==> config.mk <==
export PLATFORM = asap7
export DESIGN_NAME = component_rank_sweep
export DESIGN_NICKNAME = d
export VERILOG_FILES = /design/src/rtl/component_rank_sweep.sv
export SDC_FILE = /design/constraint.sdc
export NUM_CORES = 1
export LEC_CHECK = 0
export BUFFER_PORTS_ARGS = -buffer_cell BUFx2_ASAP7_75t_R
export CAP_MARGIN = 20
export CORE_UTILIZATION = 35
export CORNER = TC
export CTS_CLUSTER_DIAMETER = 8
export DETAILED_ROUTE_END_ITERATION = 8
export MAX_ROUTING_LAYER = M5
export SYNTH_ARGS = -nofsm -noshare
export SYNTH_HDL_FRONTEND = slang
export SYNTH_SLANG_ARGS = --single-unit
==> constraint.sdc <==
# times in ps, capacitances in fF
create_clock -name clk -period 2440 [get_ports clk]
set_input_delay 366 -clock clk [delete_from_list [all_inputs] [get_ports clk]]
set_output_delay 366 -clock clk [all_outputs]
set_load 2 [all_outputs]
==> src/rtl/component_rank_sweep.sv <==
// Sweeps every node through a query/response port, ranks the TOP_N qualifying
// component roots by size, then forms the product of the ranked sizes.
module component_rank_sweep #(
  parameter int unsigned NODE_COUNT    = 2000,
  parameter int unsigned INDEX_WIDTH   = $clog2(NODE_COUNT),
  parameter int unsigned SIZE_WIDTH    = INDEX_WIDTH + 1,
  parameter int unsigned TOP_N         = 3,
  parameter int unsigned MODE          = 0,
  parameter int unsigned PRODUCT_WIDTH = SIZE_WIDTH * TOP_N
) (
  input  logic                           clk,
  input  logic                           rst_n,
  input  logic                           start,
  output logic                           busy,
  output logic                           q_valid,
  input  logic                           q_ready,
  output logic [INDEX_WIDTH-1:0]         q_index,
  input  logic                           r_valid,
  input  logic                           r_is_root,
  input  logic [SIZE_WIDTH-1:0]          r_size,
  output logic                           out_valid,
  input  logic                           out_ready,
  output logic [TOP_N*SIZE_WIDTH-1:0]    top_sizes,
  output logic [TOP_N*INDEX_WIDTH-1:0]   top_roots,
  output logic [INDEX_WIDTH:0]           roots_found,
  output logic [PRODUCT_WIDTH-1:0]       top_product,
  output logic                           overflow
);

  localparam int unsigned CNT_WIDTH  = INDEX_WIDTH + 1;
  localparam int unsigned FILL_WIDTH = $clog2(TOP_N + 1);
  localparam int unsigned WIDE_WIDTH = 2 * PRODUCT_WIDTH;
  localparam logic [CNT_WIDTH-1:0] NODE_MAX = CNT_WIDTH'(NODE_COUNT);
  localparam logic [CNT_WIDTH-1:0] LAST_CNT = CNT_WIDTH'(NODE_COUNT - 1);

  typedef enum logic [1:0] {IDLE, SWEEP, PRODUCT, HOLD} state_t;

  state_t                  state;
  logic [CNT_WIDTH-1:0]    q_cnt;
  logic [CNT_WIDTH-1:0]    r_cnt;
  logic [SIZE_WIDTH-1:0]   size_q [TOP_N];
  logic [INDEX_WIDTH-1:0]  root_q [TOP_N];
  logic [PRODUCT_WIDTH-1:0] acc;
  logic [FILL_WIDTH-1:0]   prod_idx;

  logic                    qualify;
  logic [TOP_N:0]          better_ext;
  logic [SIZE_WIDTH-1:0]   size_ext [TOP_N+1];
  logic [INDEX_WIDTH-1:0]  root_ext [TOP_N+1];
  logic [SIZE_WIDTH-1:0]   size_n [TOP_N];
  logic [INDEX_WIDTH-1:0]  root_n [TOP_N];
  logic [FILL_WIDTH-1:0]   fill_cnt;
  logic [SIZE_WIDTH-1:0]   cur_size;
  logic [WIDE_WIDTH-1:0]   mul_wide;

  // Slots stay sorted with empties last, so "better" is monotonic across slots:
  // a slot takes the newcomer where better first rises, and shifts where the slot above was better.
  always_comb begin
    qualify     = r_valid && r_is_root && (r_size != '0);
    better_ext  = '0;
    size_ext[0] = r_size;
    root_ext[0] = r_cnt[INDEX_WIDTH-1:0];
    for (int unsigned d = 0; d < TOP_N; d++) begin
      size_ext[d+1] = size_q[d];
      root_ext[d+1] = root_q[d];
      if (MODE == 0)
        better_ext[d+1] = (size_q[d] == '0) || (r_size > size_q[d]);
      else
        better_ext[d+1] = (size_q[d] == '0) || (r_size < size_q[d]);
    end
    for (int unsigned d = 0; d < TOP_N; d++) begin
      if (better_ext[d]) begin
        size_n[d] = size_ext[d];
        root_n[d] = root_ext[d];
      end else if (better_ext[d+1]) begin
        size_n[d] = r_size;
        root_n[d] = root_ext[0];
      end else begin
        size_n[d] = size_q[d];
        root_n[d] = root_q[d];
      end
    end
  end

  // Filled-slot count and the operand for the current product step.
  always_comb begin
    fill_cnt = '0;
    cur_size = '0;
    for (int unsigned d = 0; d < TOP_N; d++) begin
      if (size_q[d] != '0) fill_cnt = fill_cnt + FILL_WIDTH'(1);
      if (prod_idx == FILL_WIDTH'(d)) cur_size = size_q[d];
    end
    mul_wide = WIDE_WIDTH'(acc) * WIDE_WIDTH'(cur_size);
  end

  always_comb begin
    top_sizes = '0;
    top_roots = '0;
    for (int unsigned d = 0; d < TOP_N; d++) begin
      top_sizes[d*SIZE_WIDTH +: SIZE_WIDTH]   = size_q[d];
      top_roots[d*INDEX_WIDTH +: INDEX_WIDTH] = root_q[d];
    end
  end

  assign q_index = q_cnt[INDEX_WIDTH-1:0];

  always_ff @(posedge clk or negedge rst_n) begin
    if (!rst_n) begin
      state       <= IDLE;
      busy        <= 1'b0;
      q_valid     <= 1'b0;
      out_valid   <= 1'b0;
      q_cnt       <= '0;
      r_cnt       <= '0;
      roots_found <= '0;
      top_product <= '0;
      overflow    <= 1'b0;
      acc         <= '0;
      prod_idx    <= '0;
      for (int unsigned d = 0; d < TOP_N; d++) begin
        size_q[d] <= '0;
        root_q[d] <= '0;
      end
    end else begin
      case (state)
        IDLE: begin
          if (start) begin
            state       <= SWEEP;
            busy        <= 1'b1;
            q_valid     <= 1'b1;
            q_cnt       <= '0;
            r_cnt       <= '0;
            roots_found <= '0;
            overflow    <= 1'b0;
            for (int unsigned d = 0; d < TOP_N; d++) begin
              size_q[d] <= '0;
              root_q[d] <= '0;
            end
          end
        end
        SWEEP: begin
          if (q_valid && q_ready) begin
            q_cnt <= q_cnt + CNT_WIDTH'(1);
            if (q_cnt == LAST_CNT) q_valid <= 1'b0;
          end
          if (r_valid) begin
            r_cnt <= r_cnt + CNT_WIDTH'(1);
            if (qualify) begin
              size_q <= size_n;
              root_q <= root_n;
              if (roots_found != NODE_MAX) roots_found <= roots_found + CNT_WIDTH'(1);
            end
            if (r_cnt == LAST_CNT) begin
              state    <= PRODUCT;
              acc      <= PRODUCT_WIDTH'(1);
              prod_idx <= '0;
            end
          end
        end
        PRODUCT: begin
          if (fill_cnt == '0) begin
            top_product <= '0;
            state       <= HOLD;
            busy        <= 1'b0;
            out_valid   <= 1'b1;
          end else begin
            acc <= mul_wide[PRODUCT_WIDTH-1:0];
            if (|mul_wide[WIDE_WIDTH-1:PRODUCT_WIDTH]) overflow <= 1'b1;
            if (prod_idx == fill_cnt - FILL_WIDTH'(1)) begin
              top_product <= mul_wide[PRODUCT_WIDTH-1:0];
              state       <= HOLD;
              busy        <= 1'b0;
              out_valid   <= 1'b1;
            end else begin
              prod_idx <= prod_idx + FILL_WIDTH'(1);
            end
          end
        end
        HOLD: begin
          if (out_ready) begin
            state     <= IDLE;
            out_valid <= 1'b0;
          end
        end
        default: state <= IDLE;
      endcase
    end
  end

endmodule

# Yosys cells after proc, flatten, opt, wreduce, memory -nomap -nowiden
# Cells that the tools add are included.
[word_totals] elab_cells=154 regBits=185 output_inout_bits=132
[op_classes] eq_ne=24 mul=1 n_addsub=7 n_reduce_logical=36 n_mux=66 n_lt_le_gt_ge=3
[ops] cell="$mux 36" n=8
[ops] cell="$mux 12" n=14
[ops] cell="$pmux 36 s2" n=2
[ops] cell="$mux 33" n=3
[ops] cell="$pmux 12 s2" n=3
[ops] cell="$pmux 33 s2" n=1
[ops] cell="$mux 11" n=5
[ops] cell="$mul 36x12->48" n=1
[ops] cell="$reduce_bool 12->1" n=4
[ops] cell="$add 12x1->12 const B" n=3
[ops] cell="$gt 12x12->1" n=3
[ops] cell="$logic_not 12->1" n=3
[ops] cell="$reduce_and 5->1" n=6
[ops] cell="$eq 12x11->1 const B" n=2
[ops] cell="$mux 2" n=12
[ops] cell="$ne 2x2->1 const B" n=12
[ops] cell="$mux 1" n=12
[ops] cell="$ne 12x11->1 const B" n=1
[ops] cell="$reduce_and 3->1" n=4
[ops] cell="$reduce_and 4->1" n=3
[ops] cell="$reduce_or 12->1" n=1
[ops] cell="$reduce_bool 2->1" n=5
[ops] cell="$ne 3x3->1 const B" n=3
[ops] cell="$pmux 1 s2" n=4
[ops] cell="11 further kinds" n=22

# Longest topological paths before layout
# Gate-level depths: netlist (run 1).
[logic_depth] ltp_word=11 ltp_mapped=33

# Worst setup path after synthesis (run 1)
# Ideal clock, no wire load.
[synth_timing] kind="register to register" from="register prod_idx[1]" to="register overflow" path_slack_ps=1362.0 required_time_ps=2432.1 arrival_ps=1070.1 path_stages_with_launch=33 path_buffers=5 period_less_slack_ps=1078.0 cell_sequence="DFFASRHQNx1 BUFx4f BUFx4f BUFx2 NAND2x1 OA211x2 AOI21x1 BUFx2 BUFx2 NOR2x1 FAx1 INVx1 FAx1 INVx1 FAx1 INVx1 FAx1 INVx1 FAx1 XOR2x2 AND2x2 AND3x1 OA21x2 OR3x1 INVx1 OR3x1 AO221x1 OR4x1 AOI211x1 AND4x1 AND5x1 AND5x1 OAI22x1"
[synth_between] elab_chain_len=8 elab_cells_between_ends=10 cone_classes="mul (1); eq/ne (3); mux (3); reduce/logical (3)"
[synth_lines] element="from (decl)" line_no="44" source="logic [FILL_WIDTH-1:0] prod_idx;"
[synth_lines] element="from (signal assigned)" line_no="175" source="prod_idx <= prod_idx + FILL_WIDTH'(1);"
[synth_lines] element="$logic_not 2->1" line_no="91" source="if (prod_idx == FILL_WIDTH'(d)) cur_size = size_q[d];"
[synth_lines] element="$mux 12 (2 in a row)" line_no="91"
[synth_lines] element="$mux 12 *" line_no="91"
[synth_lines] element="$mul 36x12->48 *" line_no="93" source="mul_wide = WIDE_WIDTH'(acc) * WIDE_WIDTH'(cur_size);"
[synth_lines] element="$reduce_or 12->1 *" line_no="168" source="if (|mul_wide[WIDE_WIDTH-1:PRODUCT_WIDTH]) overflow <= 1'b1;"
[synth_lines] element="$ne 2x2->1 (no line) *"
[synth_lines] element="$reduce_and 4->1 (no line) *"
[synth_lines] element="to (signal assigned)" line_no="117" source="overflow <= 1'b0;"
[synth_lines] element="to (signal assigned)" line_no="134" source="overflow <= 1'b0;"
[synth_lines] element="to (signal assigned)" line_no="168"
[synth_lines] element="to (decl)" line_no="27" source="output logic overflow"
# Mark *: on every way between the ends. The rest lies on a longest branch, timed or not.
# A chain may end at the register's enable or synchronous reset.

# Worst setup path in the final report (run 1)
[layout_timing] from="register prod_idx[0]" to="register overflow"
# The elaborated chain is that of the path after synthesis.

==> flow_summary.ini, run 1 <==
[layout]
fillers = 5182
insertedDiodeCount = 0
fin_area_um2 = 385
utilization_pct = 37.8
final_nets = 3714
multiInputGateArea_um2 = 242
drive_above_1_share_pct = 24.8
seq_area_um2 = 70.1
area_growth_pct = 7.41

[sta]
drv_slew = 0
min_period_over_period_pct = 48.9
final-setup-viol-count = 0
max_clock_freq_mhz = 838
rsz0062_at_grt = false
min_period_ps = 1193
setup_ws_ps = 1247
relSlewSlack_pct = 22.1
final_hold_viol_count = 0
fin_skew_ps = 18.5
fin_setup_tns_ps = 0
worst_pin_slew_ps = 249

[cts]
clk_pin_slew_worst_paths_ps = 17
postCtsSetupBuffers = 0
clock-root-buffer = BUFx8
cts_buffer_depth = 2
cts_num_sinks = 185
hold_buffers = 0
ctsResizeCount = 0
cts_tree = built
clock_latency_ps = 97
h-tree-depth = 4
cts_buffers = 17

[synthesis]
avgSynthCellArea_um2 = 0.114
ys_warn_count = 1
async_flop_share_pct = 100
yosys.area.top_type = DFFASRHQNx1
ys_ff_latch = 185
synth_area_um2 = 359
synth_common_cells = 783 x INVx1, 444 x NOR2x1, 333 x FAx1
yosysUniqueCellTypes = 47
ys.flop_type = DFFASRHQNx1
yosys.area.top_type_share_pct = 19.5
synth.most_common_cell = INVx1
synthTopCellsByArea = DFFASRHQNx1 20%, FAx1 19%, NOR2x1 11%
syn_inst = 3154
ys_seq_area_share_pct = 19.5

[die]
core_area_um2 = 1020
floorplan.initialDensity_pct = 35.2
fp-row-count = 118
dieArea_um2 = 1160
io_pins = 151
die_y_um = 34.0
die_w_um = 34.0

[worst_setup_path]
r2r_setup_slack_ps = 1247
endpoint_kind = flop
start_kind = flop
critical_path.max_fanout = 34
r2r_end = overflow
rr_startpoint = prod_idx[0]
ff2ff_path_depth = 27
arrival_ps = 1269
critical_path_class = flop to flop
critPathRequiredTime_ps = 2516

[detailed_routing]
detail-route-antenna-nets = 0
avgRoutedWirePerCell_um = 2.33
drt_iter0_markers = 609
totalWireLength_mm = 8.54
num_vias = 25603
route.detailed.drc = 0
drt_pass1_iterations = 7
viasPerCell = 6.97

[place]
placed_area_um2 = 376
pre_cts_slack_ps = 1256
finalWeightedCongestion = 0.647
dpl.hpwl_mm = 6.69
port_buffers = 150

[min_path]
hold_depth = 1
min_to = top_product[0]
hold_path_startpoint = top_product[0]
min_path_type = flop to flop

[global_route]
grt_pass1_wl_mm = 13.3
grt_usage_pct = 11.9
grt_pass1_vias = 23580
grt_overflow = 0
grt_max_degree = 77

[job]
drv_cap = 0

[run_status]
status = finished clean
critical path, cell delays in order (launching register included):
cell and delay, ps:
DFFASRHQNx1 124, INVx2 60, AO211x2 49, AND2x2 102, NOR2x1 44, FAx1 52, INVx1 20, FAx1 43
INVx1 19, FAx1 44, INVx1 21, FAx1 43, INVx1 19, FAx1 115, XOR2x2 62, AND2x2 22
AND3x1 36, OA21x2 26, OR3x1 16, INVx1 7, OR3x1 27, AO221x1 31, OR4x1 39, AOI211x1 15
AND4x1 32, AND5x1 40, AND5x1 44, OAI22x1 12
through the flow:
step / hold slack [ps] / instances
5_1_grt: 59.1 / 3671
3_3_place_gp: 57.4 / 3639
6_report: 57.3 / 3671
4_1_cts: 57.8 / 3671
2_1_floorplan: 54.8 / 3338
3_5_place_dp: 57.6 / 3639
layout by cell type, fill, tap and decap left out, drive strengths merged, types with 76 or more instances in the layout:
cell type  count
OR2           76
OA21         107
BUF          191
AND2         109
AND3          78
NAND2        166
XOR2          84
DFFASRHQN    185
XNOR2         87
TIEHI        185
AO21         110
INV          793
FA           333
NOR2         444
kinds of logic (layout without fill, tap and decap cells):
kind of cell	after synthesis	in the layout	share of synthesized area (%)
AOI/OAI and AO/OA	424	424	13.0
xor gates and xnor gates	171	171	7.65
adders and majority gates	408	408	21.7
buffers and inverters	956	993	13.1
DFF	185	185	19.5
other	1	185	0.0122
and+or+nand+nor	1009	1009	25.0
layout make-up:
type                            instances  share of cell area [%]
Inverter                              788                    8.97
Clock inverter                         14                   0.980
Tie cell                              185                    2.10
Tap cell                              296                    2.24
Timing Repair Buffer                  173                    3.39
Sequential cell                       185                    18.2
Clock buffer                           18                    1.42
Multi-Input combinational cell       2012                    62.7
routing by layer:
metal / vias to the layer above / global-route usage (%) / wire length (um)
M1: 9007 / - / -
M2: 14989 / 22.3 / 3340
M3: 1477 / 18.6 / 4300
M4: 130 / 2.08 / 779
M5: 0 / 1.25 / 126
M6: 0 / - / 0
M7: - / - / 0
worst max path at each step:
stage,start,end,slack [ps],cells past startpoint
5_1_grt,prod_idx[0],overflow,1204,26
4_1_cts,prod_idx[0],overflow,1244,27
3_3_place_gp,prod_idx[0],overflow,1255,27
3_5_place_dp,prod_idx[0],overflow,1256,27
2_1_floorplan,prod_idx[1],overflow,1362,32
6_report,prod_idx[0],overflow,1247,27
sequential cells by signal (all words and copies together) (netlist names):
| register | cells |
|---|---|
| prod_idx | 2 |
| overflow | 1 |
| q_cnt | 12 |
| top_sizes | 36 |
| acc | 36 |
| busy | 1 |
| roots_found | 12 |
| state | 2 |
| q_valid | 1 |
| top_roots | 33 |
| top_product | 36 |
| r_cnt | 12 |
| out_valid | 1 |
Power of run 1 is left out: the tool's default activity adds up to more than one toggle a clock period on the data nets, which glitch-free logic cannot reach.
==> inputs of run 2 (changes only) <==
==> constraint.sdc (replaced) <==
# times in ps, capacitances in fF
create_clock -name clk -period 1250 [get_ports clk]
set_input_delay 187.5 -clock clk [delete_from_list [all_inputs] [get_ports clk]]
set_output_delay 187.5 -clock clk [all_outputs]
set_load 2 [all_outputs]
==> run 2 against run 1 <==
  * The flow now finishes with violations (max-slew violations)
  * Count of clock-buffer cells in the layout unchanged
  * First-iteration DRC count up 9.4%
  * Via count about the same
  * Final cell count rose by 0.30%
  * Routed wire length fell by 1.1%
  * Maximum frequency grew 6.4%
  * Die area unchanged
  * Design area rose by 0.45%
  * Critical path depth grew 1
  * Worst hold slack improved by 1.2 ps
  * Setup slack worse by 1100 ps
  * Utilization increased by 0.17 points
  * Critical path type unchanged
==> flow_summary.ini, run 2 (synthesized netlist as in run 1, its figures left out) <==
[worst_setup_path]
crit_start = prod_idx[1]
critical_path_class = flop to flop
worst_path_most_repeated_cell = FAx1
rr_startpoint = prod_idx[1]
critPathRequiredTime_ps = 1323
arrival_ps = 1194
critical_path.max_fanout = 21
slowest_stage = FAx1
critical_path.max_stage_delay_ps = 118
endpoint_kind = flop
start_kind = flop

[min_path]
min_path_type = flop to flop
hold_path_startpoint = top_product[0]

[global_route]
grt_usage_pct = 11.7
grt_use_m2_pct = 21.7
grt_pass1_wl_mm = 13.2
grt_overflow = 0
m3_usage_pct = 18.6
m4_usage_pct = 1.84
grt_pass1_vias = 23884
grt_max_degree = 112
grt-busiest-layer = M2

[die]
dieArea_um2 = 1160
die_w_um = 34.0
core_area_um2 = 1020
io_pins = 151
floorplan.initialDensity_pct = 35.2
fp-row-count = 118
die_y_um = 34.0

[detailed_routing]
totalWireLength_mm = 8.45
m3_length_mm = 4.32
detail-route-antenna-nets = 0
route.detailed.drc = 0
wl_m4_um = 737
num_vias = 25623
drt_iter0_markers = 666
viasPerCell = 6.96
avgRoutedWirePerCell_um = 2.29
routedLengthm2_mm = 3.24
drt_pass1_iterations = 4

[cts]
hold_buffers = 0
h-tree-depth = 4
clock-root-buffer = BUFx8
ctsResizeCount = 0
clock_latency_ps = 90
cts_num_sinks = 185
cts_buffers = 17
cts_tree = built
clk_pin_slew_worst_paths_ps = 16
postCtsSetupBuffers = 0
cts_buffer_depth = 2

[place]
port_buffers = 150
finalWeightedCongestion = 0.659
dpl.hpwl_mm = 6.75

[layout]
layout_common_cells = 783 x INVx1, 444 x NOR2x1, 333 x FAx1
layout.cells.most_common = INVx1
drive_above_1_share_pct = 25.0
seq_area_um2 = 70.1
insertedDiodeCount = 0
multiInputGateArea_um2 = 242
area_growth_pct = 7.89
fillers = 5209
final_nets = 3725

[sta]
max_clock_freq_mhz = 892
min_period_over_period_pct = 89.7
drv_slew = 78
fin_setup_tns_ps = 0
final-setup-viol-count = 0
rsz0062_at_grt = false
fin_skew_ps = 11.8
final_hold_viol_count = 0
min_period_ps = 1122
relSlewSlack_pct = -40.7
worst_pin_slew_ps = 450

[run_status]
status = finished, violations left
violations = max-slew violations

[job]
drv_cap = 0
==> run 2: cell types whose count changed in the layout (fill, tap and decap cells not counted), sizes merged <==
cell / before / now
BUF: 191 / 202
CKINVDC: 9 / 11
INV: 793 / 791
==> run 2: final cells by class <==
type	count	area share, %
Inverter	788	8.92
Clock buffer	18	1.42
Clock inverter	14	1.09
Tap cell	296	2.23
Tie cell	185	2.09
Sequential cell	185	18.1
Timing Repair Buffer	184	3.71
Multi-Input combinational cell	2012	62.4
==> run 2: stage by stage <==
step           setup slack [ps]  area [um^2]  hold WS, ps  instances  utilization (%)
3_5_place_dp                135          377         57.5       3650             37.1
5_1_grt                    84.2          387         60.9       3682             38.0
4_1_cts                     125          387         57.8       3682             38.0
6_report                    128          387         58.5       3682             38.0
3_3_place_gp                144          377         58.3       3650             37.1
2_1_floorplan               172          367         54.8       3338                -
==> run 2: routing by layer <==
metal | vias up | part of all wire [%]
M7 | - | 0
M4 | 136 | 8.7
M1 | 9031 | -
M2 | 15096 | 38
M3 | 1360 | 51
M6 | 0 | 0
M5 | 0 | 1.8
==> run 2: critical path, delay by kind of cell, from the launching register on <==
family | cells | cell delay (ps)
compound gates | 9 | 258
buf+inv | 6 | 189
simple gates | 6 | 203
xor+xnor | 1 | 27
flops | 1 | 100
fa+ha+maj | 6 | 311
==> run 2: final timing paths <==
kind | endpoint | slack [ps] | cells past startpoint
worst max-delay path | overflow | 128 | 28
min in group asynchronous | top_product[6] | 117 | 1
worst min register to register | top_product[0] | 58 | 1
worst max register to register | overflow | 128 | 28
worst min-delay path | top_product[0] | 58 | 1
max in group asynchronous | top_product[29] | 895 | 2
Power of run 2 is left out for the same reason.
==> inputs of run 3 (changes only) <==
--- a/config.mk
+++ b/config.mk
@@ -6,12 +6,13 @@
 export NUM_CORES = 1
 export LEC_CHECK = 0
 export BUFFER_PORTS_ARGS = -buffer_cell BUFx2_ASAP7_75t_R
-export CAP_MARGIN = 20
 export CORE_UTILIZATION = 35
 export CORNER = TC
 export CTS_CLUSTER_DIAMETER = 8
 export DETAILED_ROUTE_END_ITERATION = 8
+export GPL_TIMING_DRIVEN = 0
 export MAX_ROUTING_LAYER = M5
+export PLACE_DENSITY_LB_ADDON = 0.2
 export SYNTH_ARGS = -nofsm -noshare
 export SYNTH_HDL_FRONTEND = slang
 export SYNTH_SLANG_ARGS = --single-unit
==> run 3 against run 2 <==
  * The flow now finishes without violations
  * Register-to-register slack got worse by 74 ps
  * Count of clock-buffer cells in the layout unchanged
  * Die area unchanged
  * Sequential cell count did not move
  * Clock skew increased by 4.5 ps
  * Non-clock buffer count rose by 138
  * Critical path depth up 2
  * Global-route usage increased by 1.2 points
  * First-iteration DRC count shrank 20%
  * Design area up 2.3%
  * Utilization grew 0.88 points
  * Largest cell class unchanged
==> flow_summary.ini, run 3 (synthesized netlist as in run 1, its figures left out) <==
[cts]
hold_buffers = 0
ctsResizeCount = 0
clock-root-buffer = BUFx8
cts_tree = built
cts_buffers = 17
postCtsSetupBuffers = 0
clk_pin_slew_worst_paths_ps = 15
cts_num_sinks = 185
h-tree-depth = 4
cts_buffer_depth = 2
clock_latency_ps = 94

[detailed_routing]
avgRoutedWirePerCell_um = 2.45
drt_pass1_iterations = 4
viasPerCell = 6.86
num_vias = 26192
drt_iter0_markers = 535
wl_m4_um = 705
totalWireLength_mm = 9.38
routedLengthm2_mm = 3.71
detail-route-antenna-nets = 0
m3_length_mm = 4.83
route.detailed.drc = 0

[worst_setup_path]
arrival_ps = 1270
critical_path.max_stage_delay_ps = 109
critical_path.max_fanout = 10
critPathRequiredTime_ps = 1324
endpoint_kind = flop
start_kind = flop
critical_path_class = flop to flop
slowest_stage = FAx1

[global_route]
grt_max_degree = 59
grt_pass1_vias = 24685
grt_usage_pct = 12.9
grt_overflow = 0
grt_pass1_wl_mm = 14.2

[sta]
relSlewSlack_pct = 44.1
max_clock_freq_mhz = 836
fin_setup_tns_ps = 0
drv_slew = 0
fin_skew_ps = 16.4
rsz0062_at_grt = false
final_hold_viol_count = 0
min_period_over_period_pct = 95.7
final-setup-viol-count = 0
min_period_ps = 1196
worst_pin_slew_ps = 179

[layout]
drive_above_1_share_pct = 28.0
area_growth_pct = 10.4
final_nets = 3863
layout.cells.most_common = INVx1
insertedDiodeCount = 0
layout_common_cells = 783 x INVx1, 444 x NOR2x1, 333 x FAx1

[die]
die_w_um = 34.0
floorplan.initialDensity_pct = 35.2
core_area_um2 = 1020
die_y_um = 34.0
io_pins = 151
fp-row-count = 118
dieArea_um2 = 1160

[place]
finalWeightedCongestion = 0.654
port_buffers = 142
dpl.hpwl_mm = 7.79

[job]
drv_cap = 0

[run_status]
status = finished clean

[min_path]
min_path_type = flop to flop
==> run 3: cell types whose count changed in the layout (fill, tap and decap cells not counted), moves of 2 or more <==
cell          delta
CKINVDCx6p67     -3
BUFx3           -16
BUFx4f           +3
BUFx24           +3
INVx6            +2
INVx8            +2
BUFx6f           -4
CKINVDCx11       -2
BUFx2          +155
CKINVDCx10       -2
==> run 3: per-layer routing <==
layer / GRT usage (%) / part of all wire [%]
M7: - / 0
M5: 1.18 / 1.3
M2: 23.3 / 40
M3: 21.1 / 52
M4: 2.39 / 7.5
M6: - / 0
==> run 3: path summary, 6_finish.rpt <==
path                       cells past startpoint  slack, ps               to           start
max                                           30         54         overflow     prod_idx[1]
min                                            1         56   top_product[0]  top_product[0]
max reg2reg                                   30         54         overflow     prod_idx[1]
min reg2reg                                    1         56   top_product[0]  top_product[0]
max in group asynchronous                      3        985    top_roots[17]           rst_n
min in group asynchronous                      1         87  top_product[15]           rst_n
==> run 3: per-stage QoR <==
step                      setup slack (ps)  cell area, um^2  hold slack, ps  util, %  instances
final                                 54.1              396            56.5     38.9       3820
after global routing                  9.40              396            58.9     38.9       3820
after CTS                             16.8              395            56.7     38.8       3811
after detailed placement              29.8              387            57.0     38.0       3779
after global placement                32.3              386            56.7     37.9       3776
after floorplan                        172              367            54.8        -       3338
==> run 3: final cells by class <==
class / instances / area (um^2)
repair buffers: 154 / 12.5
tie cells: 185 / 8.09
well taps: 296 / 8.63
inverters: 788 / 34.6
clock inverters: 14 / 2.73
multi-input cells: 2012 / 242
clock buffers: 18 / 5.38
flip-flops and latches: 185 / 70.1
plain buffers: 168 / 12.4
fillers: 5563 / 622
==> run 3: critical path: cells and delay by family (launching register included) <==
kind | cells | cell delay (ps)
buffers and inverters | 9 | 259
AOI/OAI and AO/OA | 7 | 222
xor gates and xnor gates | 1 | 61
DFF | 1 | 81
adders and majority gates | 5 | 283
and+or+nand+nor | 8 | 252
Power of run 3 is left out for the same reason.
